--- src/rtl/load_store_data_gen.sv ---
// Load/store data alignment: extracts and extends a load field from an aligned word
// and merges store data into that word, both registered with one cycle of latency.
module load_store_data_gen (
   input  logic        clk_i,
   input  logic        rst_i,
   input  logic        valid_i,
   input  logic [31:0] word_i,
   input  logic [31:0] w_data_i,
   input  logic [2:0]  sign_mask_i,
   input  logic [1:0]  byte_offset_i,
   output logic [31:0] load_data_o,
   output logic [31:0] store_word_o,
   output logic        valid_o
);

   localparam int unsigned DataW = 32;
   localparam int unsigned HalfW = 16;
   localparam int unsigned ByteW = 8;

   typedef enum logic [1:0] {
      SIZE_BYTE = 2'b00,
      SIZE_HALF = 2'b01,
      SIZE_WORD = 2'b10
   } size_e;

   size_e             size_c;
   logic              zero_ext_c;
   logic [ByteW-1:0]  byte_sel_c;
   logic [HalfW-1:0]  half_sel_c;
   logic [DataW-1:0]  load_d;
   logic [DataW-1:0]  store_d;

   logic [DataW-1:0]  load_q;
   logic [DataW-1:0]  store_q;
   logic              valid_q;

   // Size decode: both 10 and 11 mean a full word.
   always_comb begin
      size_c     = SIZE_WORD;
      zero_ext_c = sign_mask_i[2];
      unique case (sign_mask_i[1:0])
         2'b00:   size_c = SIZE_BYTE;
         2'b01:   size_c = SIZE_HALF;
         default: size_c = SIZE_WORD;
      endcase
   end

   // Lane selection for loads; half selection ignores offset bit 0.
   always_comb begin
      byte_sel_c = word_i[7:0];
      unique case (byte_offset_i)
         2'd0: byte_sel_c = word_i[7:0];
         2'd1: byte_sel_c = word_i[15:8];
         2'd2: byte_sel_c = word_i[23:16];
         2'd3: byte_sel_c = word_i[31:24];
      endcase
      half_sel_c = byte_offset_i[1] ? word_i[31:16] : word_i[15:0];
   end

   always_comb begin
      load_d = word_i;
      unique case (size_c)
         SIZE_BYTE: load_d = {{(DataW-ByteW){~zero_ext_c & byte_sel_c[ByteW-1]}}, byte_sel_c};
         SIZE_HALF: load_d = {{(DataW-HalfW){~zero_ext_c & half_sel_c[HalfW-1]}}, half_sel_c};
         default:   load_d = word_i;
      endcase
   end

   // Store merge: addressed lanes take store data, remaining lanes keep word_i.
   always_comb begin
      store_d = word_i;
      unique case (size_c)
         SIZE_BYTE: begin
            unique case (byte_offset_i)
               2'd0: store_d[7:0]   = w_data_i[7:0];
               2'd1: store_d[15:8]  = w_data_i[7:0];
               2'd2: store_d[23:16] = w_data_i[7:0];
               2'd3: store_d[31:24] = w_data_i[7:0];
            endcase
         end
         SIZE_HALF: begin
            if (byte_offset_i[1]) begin
               store_d[31:16] = w_data_i[15:0];
            end else begin
               store_d[15:0]  = w_data_i[15:0];
            end
         end
         default: store_d = w_data_i;
      endcase
   end

   // Data registers hold when no transaction is captured.
   always_ff @(posedge clk_i) begin
      if (rst_i) begin
         load_q  <= '0;
         store_q <= '0;
         valid_q <= 1'b0;
      end else begin
         valid_q <= valid_i;
         if (valid_i) begin
            load_q  <= load_d;
            store_q <= store_d;
         end
      end
   end

   assign load_data_o  = load_q;
   assign store_word_o = store_q;
   assign valid_o      = valid_q;

endmodule

--- config.mk ---
export PLATFORM = ihp-sg13g2
export DESIGN_NAME = load_store_data_gen
export DESIGN_NICKNAME = d
export VERILOG_FILES = /design/src/rtl/load_store_data_gen.sv
export SDC_FILE = /design/constraint.sdc
export NUM_CORES = 1
export LEC_CHECK = 0
export BUFFER_PORTS_ARGS = -buffer_cell sg13g2_buf_2
export CELL_PAD_IN_SITES_DETAIL_PLACEMENT = 1
export CELL_PAD_IN_SITES_GLOBAL_PLACEMENT = 2
export CORE_UTILIZATION = 29
export DETAILED_ROUTE_END_ITERATION = 10
export MAX_ROUTING_LAYER = Metal4
export PLACE_DENSITY_LB_ADDON = 0.1
export RECOVER_POWER = 100
export SYNTH_ARGS = -nofsm -noshare
export SYNTH_HDL_FRONTEND = slang
export SYNTH_SLANG_ARGS = --single-unit
export TNS_END_PERCENT = 5
--- constraint.sdc ---
create_clock -name clk_i -period 0.84 [get_ports clk_i]
set_input_delay 0.084 -clock clk_i [delete_from_list [all_inputs] [get_ports clk_i]]
set_output_delay 0.084 -clock clk_i [all_outputs]
set_load 0.01 [all_outputs]
==> reports/metrics.csv, run 1 <==
metric,value,unit
cts_num_sinks,65,
final-hold-violation-count,0,
drv_fanout,1,
postCtsSetupBuffers,0,
crit_chain,buf_2 -> buf_1 -> and2_1 -> and2_1 -> buf_1 -> nand2_1 -> a21oi_1,
ys_ff_latch,65,
viasPerCell,5.783,
clock.fmax,1292,MHz
nNetsFinal,770,
vias,4112,
worst_pin_slew,288.6,ps
nFillCells,1602,
end_kind,flip-flop,
yosysUniqueCellTypes,28,
wl_metal3,10950,µm
drtIter0Drc,259,
cts_tree,done,
netlist_top_cells_count,"a21oi_1 (77), o21ai_1 (73), dfrbpq_1 (65)",
num_io_pins,137,
multi_input_area,2938,µm²
clk_path_buf_depth,2,
synth_most_common_cell,a21oi_1,
placement.io_buffers,136,
diodes,0,
ys_warn_count,1,
worst_setup_path_start_kind,primary input,
regArea,3184,µm²
syn_area,6501,µm²
antenna_found_initial,0,
fin_crit_sh,0.9213,
cap_violations,0,
worstSetupPathType,primary input to flip-flop,
cp.required,1010,ps
ys_dominant_reg_cell,dfrbpq_1,
worst_path_max_delay_cell,and2_1,
yosys.area.top_type,dfrbpq_1,
path_max_fanout,8,
grt_max_degree,17,
place_ws,-171.0,ps
avgSynthCellArea,16.29,µm²
tap_cells,0,
irDropWorstVdd,0.01068,V
yosysSeqAreaShare,0.4898,
dp_hpwl,19940,µm
crit_family,simple AND/OR/NAND/NOR gates,
rows,39,
postSynthCellCount,399,
relSlewSlack,0.8849,
die_h,184.7,µm
grt_first_pass_wirelength,34680,µm
whs,10.66,ps
run_status,"complete, but fails checks",
synthTopCellsByArea,"dfrbpq_1 (49%), a21oi_1 (11%), o21ai_1 (10%), a221oi_1 (7.1%), nor3_1 (3.8%)",
wl_metal4,706,µm
first_pass_iters,4,
die-area,34120,µm²
wirelength,23470,µm
arrival,940,ps
powerDensity,994.9,nW/µm²
clk_pin_slew,30,ps
die_w,184.7,µm
power.leakage,755.8,nW
gr-total-overflow,0,
root_buffer,buf_8,
cts_buffers,17,
drive_gt1_frac,0.2011,
ant_nets,0,
worst_clock_skew,0,ps
gp_congestion,0.6734,
grt_pass1_vias,4585,
ff2ff_setup_slack,340,ps
layout_setup_ws,66.08,ps
min_period,773.9,ps
synth_top_cell_area_share,0.4898,
metal2Wirelength,11810,µm
violations,max-fanout violations,
wire_per_inst,33.01,µm
drc,0,
track_usage,0.1312,
rsz0062_at_grt,no,
start_util,0.2954,
slew_viol_final,0,
finalSetupViolCount,0,
core,22010,µm²
clock_latency,300,ps
area_delta_synth_final,51.21,%
htreeDepth,4,
worst-path-buf-inv,3,
cpPeakStageDelay,180,ps
hold_path_class,primary input to flip-flop,
## path summary, 6_finish.rpt
kind                            depth (start not counted)                to            from
worst min-delay path                                    3  store_word_o[16]      word_i[16]
worst min register to register                          2    load_data_o[8]  load_data_o[8]
worst max-delay path                                    7  store_word_o[25]  sign_mask_i[0]
worst max register to register                          2    load_data_o[4]  load_data_o[4]
## cell type report
| cell class | count | share of cell area |
|---|---|---|
| clock buffer | 17 | 0.07623 |
| sequential | 65 | 0.3239 |
| inverter | 6 | 0.003322 |
| tie | 65 | 0.04799 |
| multi-input combinational | 291 | 0.2988 |
| timing repair buffer | 252 | 0.2414 |
| clock inverter | 15 | 0.008306 |
## repair_timing
| item | CTS | global route |
|---|---|---|
| resized for setup | 0 | 1 |
| endpoints found under the hold margin | 10 | 0 |
| endpoints found under the setup margin | 0 | 1 |
| hold buffers | 10 | 0 |
## cells in the final DEF, fill, tap and decap left out, types with 15 or more instances in the layout
master,count
buf_1,125
buf_2,96
a21oi_1,78
o21ai_1,73
dfrbpq_1,65
tiehi,65
a221oi_1,32
nor3_1,27
nand2_1,24
inv_1,21
buf_16,16
buf_8,15
## kinds of logic (layout without fill, tap and decap cells)
logic type | after synthesis | count (layout) | share of synthesized area
compound gates | 200 | 200 | 0.3142
simple gates | 82 | 82 | 0.1125
flops | 65 | 65 | 0.4898
buf+inv | 42 | 290 | 0.05694
mux | 9 | 9 | 0.02540
other cells | 1 | 65 | 0.001116
## worst reg2reg max path, delay by kind of cell, from the launching register on
kind,cells,stage delay (ps)
flops,1,180
compound gates,2,200
## per-layer routing
metal	vias up	global-route usage	share of wire
Metal1	2099	-	-
Metal2	1917	0.2260	0.50
Metal3	96	0.1570	0.47
Metal4	0	0.003293	0.030
Metal5	-	-	0
## flip-flops by register name, indices dropped and copies added, names as in the netlist
register,count
store_word_o,32
load_data_o,32
valid_o,1
## metrics by stage
step / power, mW / TNS, ps / utilization / instances / cell area (µm²)
after floorplan: 5.032 / -38.09 / - / 463 / 6965
after global placement: 5.735 / -6276 / 0.4089 / 669 / 8999
after detailed placement: 5.746 / -7585 / 0.4089 / 669 / 8999
after CTS: 9.931 / 0 / 0.4541 / 711 / 9994
after global routing: 10.15 / 0 / 0.4467 / 711 / 9830
final: 9.781 / 0 / 0.4467 / 711 / 9830
## power breakdown
| group | internal, mW | total [mW] | switching [mW] |
|---|---|---|---|
| Clock | 2.90 | 4.10 | 1.20 |
| Sequential | 4.44 | 4.52 | 0.0796 |
| Combinational | 0.494 | 1.16 | 0.662 |
| Total | 7.84 | 9.78 | 1.94 |
No activity file was read; power rests on OpenSTA's default activity.
==> run 2: changes to the inputs <==
- BUFFER_PORTS_ARGS: -buffer_cell sg13g2_buf_2 -> unset
- CORE_UTILIZATION: 29 -> 35
- DONT_BUFFER_PORTS: unset -> 1
==> run 2 against run 1 <==
Final cell count decreased by 19%. Combinational power decreased by 24%. Flip-flop and latch count unchanged. Die area decreased by 14%. Worst hold slack got worse by 110 ps. First-iteration DRC count decreased by 35%. Register-to-register slack got worse by 30 ps. The run ends with negative hold slack, max-fanout violations unresolved. Non-clock buffer count decreased by 132. Clock skew unchanged. Wire length decreased by 5.2%. Largest cell class unchanged.
==> reports/metrics.csv, run 2 (synthesis gave the netlist of run 1 again) <==
metric,value,unit,change
diodes,0,,unchanged
path_max_fanout,8,,unchanged
wire_per_inst,38.42,µm,+16%
cts_buffers,17,,unchanged
die_w,171.3,µm,-7.3%
cap_violations,0,,unchanged
grt_max_degree,67,,+50
worst_clock_skew,0,ps,unchanged
relSlewSlack,0.8992,,+0.01428
clk_pin_slew,30,ps,about the same
root_buffer,buf_4,,
die_h,171.3,µm,-7.3%
drv_fanout,1,,unchanged
gr-total-overflow,0,,unchanged
antenna_found_initial,0,,unchanged
nNetsFinal,638,,-17%
tap_cells,0,,unchanged
hold_path_class,primary input to flip-flop,,
mostFrequentLayoutCell,a21oi_1,,
crit_family,buffers and inverters,,
grt_first_pass_wirelength,31840,µm,-8.2%
drtIter0Drc,168,,-35%
track_usage,0.1420,,+0.01079
cts_tree,done,,
wirelength,22250,µm,-5.2%
drc,0,,unchanged
clk_path_buf_depth,2,,unchanged
htreeDepth,4,,unchanged
ant_nets,0,,unchanged
worst_pin_slew,252.8,ps,-35.80 ps
finalSetupViolCount,0,,unchanged
cts_num_sinks,65,,unchanged
gp_congestion,0.6534,,-3.0%
clock_latency,340,ps,+40 ps
power.leakage,577.9,nW,-24%
place_ws,-61.66,ps,+109.4 ps
end_kind,flip-flop,,
rows,35,,-10%
cp.required,1050,ps,+40 ps
viasPerCell,6.409,,+11%
placed_area,7319,µm²,-19%
fin_tns_setup,0,ps,unchanged
die-area,29340,µm²,-14%
arrival,990,ps,+50 ps
rsz0062_at_grt,no,,
layout_setup_ws,54.62,ps,-11.46 ps
slew_viol_final,0,,unchanged
fin_crit_sh,0.9350,,+0.01365
num_io_pins,137,,unchanged
powerDensity,906.7,nW/µm²,-8.9%
clock.fmax,1273,MHz,-1.5%
drive_gt1_frac,0.09845,,-0.1027
worst_setup_path_start_kind,primary input,,
final-hold-violation-count,64,,+64
dp_hpwl,16340,µm,-18%
start_util,0.3617,,+0.06633
area_delta_synth_final,35.31,%,
grt_pass1_vias,3945,,-14%
stdcell_area,8796,µm²,-11%
worstSetupPathType,primary input to flip-flop,,
first_pass_iters,4,,unchanged
crit_chain,dlygate4sd3_1 -> inv_1 -> buf_8 -> buf_1 -> o21ai_1 -> a21oi_1,,
min_period,785.4,ps,+11.46 ps
whs,-98.91,ps,-109.6 ps
core,17970,µm²,-18%
utilization,0.4895,,+0.04275
vias,3711,,-9.8%
placement.io_buffers,0,,-100%
cpPeakStageDelay,380,ps,+200 ps
worst_path_max_delay_cell,dlygate4sd3_1,,
violations,"negative hold slack, max-fanout violations",,
irDropWorstVdd,0.009950,V,-6.8%
run_status,"complete, but fails checks",,
worst-path-buf-inv,4,,+1
final_cell_mix,"a21oi_1 (77), o21ai_1 (73), dfrbpq_1 (65), tiehi (65), dlygate4sd3_1 (59)",,
run 2: report_power, final:
group,switching (mW),internal [mW]
Sequential,0.160,4.44
Combinational,0.447,0.429
Clock,1.01,1.49
Total,1.62,6.36
run 2: per-layer routing:
layer | share of wire | routed length, µm | global-route usage
Metal5 | 0 | 0 | -
Metal4 | 0.033 | 742 | 0.002174
Metal3 | 0.49 | 10840 | 0.1772
Metal2 | 0.48 | 10670 | 0.2366
run 2: timing repair:
| item | 4_1_cts | 5_1_grt |
|---|---|---|
| hold endpoints to repair | 65 | 60 |
| gates resized for setup | 0 | 5 |
| setup buffers | 0 | 0 |
| hold buffers | 58 | 2 |
| endpoints found under the setup margin | 0 | 12 |
run 2: final timing paths:
| path | cells after the start | startpoint | endpoint | slack, ps |
|---|---|---|---|---|
| max | 6 | rst_i | store_word_o[31] | 50 |
| min | 2 | valid_i | load_data_o[9] | -100 |
| max reg2reg | 2 | store_word_o[12] | store_word_o[12] | 310 |
| min reg2reg | 2 | store_word_o[5] | store_word_o[5] | 360 |
run 2: final cells by class:
class	count	area (µm²)
clock buffer	17	391.9
clock inverter	15	81.65
fill	1244	9175
inverter	6	32.66
multi-input combinational	291	2939
sequential	65	3184
tie	65	471.7
timing repair buffer	120	1695
run 2: through the flow:
step | total power [mW] | instances
2_1_floorplan | 5.032 | 463
3_3_place_gp | 5.239 | 483
3_5_place_dp | 5.250 | 484
4_1_cts | 8.006 | 574
5_1_grt | 8.288 | 579
6_report | 7.976 | 579
==> run 3: changes to the inputs <==
- BUFFER_PORTS_ARGS: unset -> -buffer_cell sg13g2_buf_2
- CORE_MARGIN: unset -> 20
- CORE_UTILIZATION: 35 -> 29
- DONT_BUFFER_PORTS: 1 -> unset
==> run 3 against run 2 <==
The run ends with max-fanout violations unresolved. Clock-buffer cell count stayed put. Core utilization fell by 2.1 points. Largest cell class unchanged. Register-to-register slack better by 30 ps.
==> reports/metrics.csv, run 3 (synthesis gave the netlist of run 1 again) <==
metric,value,unit,change
hold_depth,3,,+1
arrival,960,ps,-30 ps
num_io_pins,137,,unchanged
utilization,0.4685,,-0.02093
clock_latency,300,ps,-40 ps
clk_pin_slew,30,ps,about the same
worst_pin_slew,269.6,ps,+16.87 ps
drv_fanout,1,,unchanged
grt_first_pass_wirelength,35190,µm,+11%
irDropWorstVdd,0.06443,V,+550%
drive_gt1_frac,0.2039,,+0.1055
hold_path_class,primary input to flip-flop,,
worst-path-buf-inv,3,,-1
drc,0,,unchanged
crit_family,buffers and inverters,,
clockPowerShare,0.421,,+0.108
htreeDepth,4,,unchanged
run_status,"complete, but fails checks",,
cts_tree,done,,
worst_setup_path_start_kind,primary input,,
ant_nets,0,,unchanged
vias,4073,,+9.8%
root_buffer,buf_8,,
fin_crit_sh,0.9146,,-0.02043
powerDensity,984.3,nW/µm²,+8.6%
wire_per_inst,33.83,µm,-12%
cp.required,1030,ps,-20 ps
final_cell_mix,"buf_1 (119), buf_2 (94), a21oi_1 (79), o21ai_1 (73)",,
die_h,189.7,µm,+11%
switching_share,0.2024,,-0.0004039
whs,20.51,ps,+119.4 ps
power.switching,2.001,mW,+24%
worstSetupPathType,primary input to flip-flop,,
path_max_fanout,2,,-6
clk_path_buf_depth,2,,unchanged
end_kind,flip-flop,,
rsz0062_at_grt,no,,
rows,38,,+8.6%
slew_viol_final,0,,unchanged
power.leakage,714.2,nW,+24%
area_delta_synth_final,54.53,%,
core,21440,µm²,+19%
mostFrequentLayoutCell,buf_1,,
diodes,0,,unchanged
first_pass_iters,4,,unchanged
crit_chain,buf_1 -> dlygate4sd3_1 -> nor2b_2 -> dlygate4sd3_1,,
gr-total-overflow,0,,unchanged
worst_path_max_delay_cell,dlygate4sd3_1,,
viasPerCell,5.689,,-11%
violations,max-fanout violations,,
finalSetupViolCount,0,,unchanged
total_power,9.889,mW,+24%
cp_common_cell,dlygate4sd3_1,,
grt_max_degree,17,,-75%
fin_tns_setup,0,ps,unchanged
worst_clock_skew,0,ps,unchanged
dp_hpwl,20370,µm,+25%
placement.io_buffers,136,,+136
grt_pass1_vias,4584,,+16%
track_usage,0.1269,,-0.01514
p_comb_frac,0.122,,+0.012
tap_cells,0,,unchanged
antenna_found_initial,0,,unchanged
clock.fmax,1302,MHz,+2.2%
die-area,36000,µm²,+23%
start_util,0.3032,,-0.05855
cpPeakStageDelay,380,ps,about the same
postCtsSetupBuffers,0,,unchanged
min_period,768.2,ps,-17.16 ps
die_w,189.7,µm,+11%
rr_worst_depth,2,,unchanged
gp_congestion,0.6929,,+6.0%
power_frac_seq,0.458,,-0.119
cts_num_sinks,65,,unchanged
final-hold-violation-count,0,,-100%
relSlewSlack,0.8925,,-0.006730
cap_violations,0,,unchanged
nNetsFinal,775,,+21%
internal_power,7.887,mW,+24%
drtIter0Drc,267,,+59%
cts_buffers,17,,unchanged
cp.depth,4,,-2
wirelength,24220,µm,+8.9%
## run 3: timing repair
item,in CTS,in global routing
hold buffers,16,1
endpoints found under the hold margin,18,1
resized for setup,0,2
endpoints found under the setup margin,0,2
## run 3: path summary, 6_finish.rpt
| kind | from | end | slack [ps] |
|---|---|---|---|
| worst max-delay path | rst_i | valid_o | 70 |
| worst min-delay path | w_data_i[18] | store_word_o[18] | 20 |
| worst max register to register | load_data_o[3] | load_data_o[3] | 340 |
| worst min register to register | load_data_o[19] | load_data_o[19] | 320 |
## run 3: worst min-delay path: stages
cell	delay, ps
buf_2	50
a221oi_1	70
a21oi_1	60
## run 3: final cells by class
class	count	area (µm²)
Inverter	6	32.66
Multi-Input combinational cell	291	2932
Clock buffer	17	749.3
Fill cell	1539	11400
Timing Repair Buffer	257	2595
Sequential cell	65	3184
Clock inverter	15	81.65
Tie cell	65	471.7
## run 3: routing by layer
metal | vias up | wire (µm) | track usage
Metal5 | - | 0 | -
Metal4 | 0 | 478 | 0.002102
Metal3 | 72 | 11470 | 0.1546
Metal2 | 1894 | 12270 | 0.2159
Metal1 | 2107 | - | -
## run 3: power by group through the flow
stage	clock (mW)	sequential (mW)	combinational (mW)
2_1_floorplan	0	4.59	0.446
3_3_place_gp	0	4.56	1.20
3_5_place_dp	0	4.57	1.21
4_1_cts	4.21	4.53	1.27
5_1_grt	4.38	4.54	1.33
6_report	4.16	4.53	1.20
## run 3: per-stage QoR
step	cells	setup WS, ps	instance area [µm²]
final	716	71.78	10050
after global routing	716	22.96	10050
after CTS	715	57.09	10190
after detailed placement	667	-175.2	9101
after global placement	666	-180.5	9094
after floorplan	463	-3.809	6965
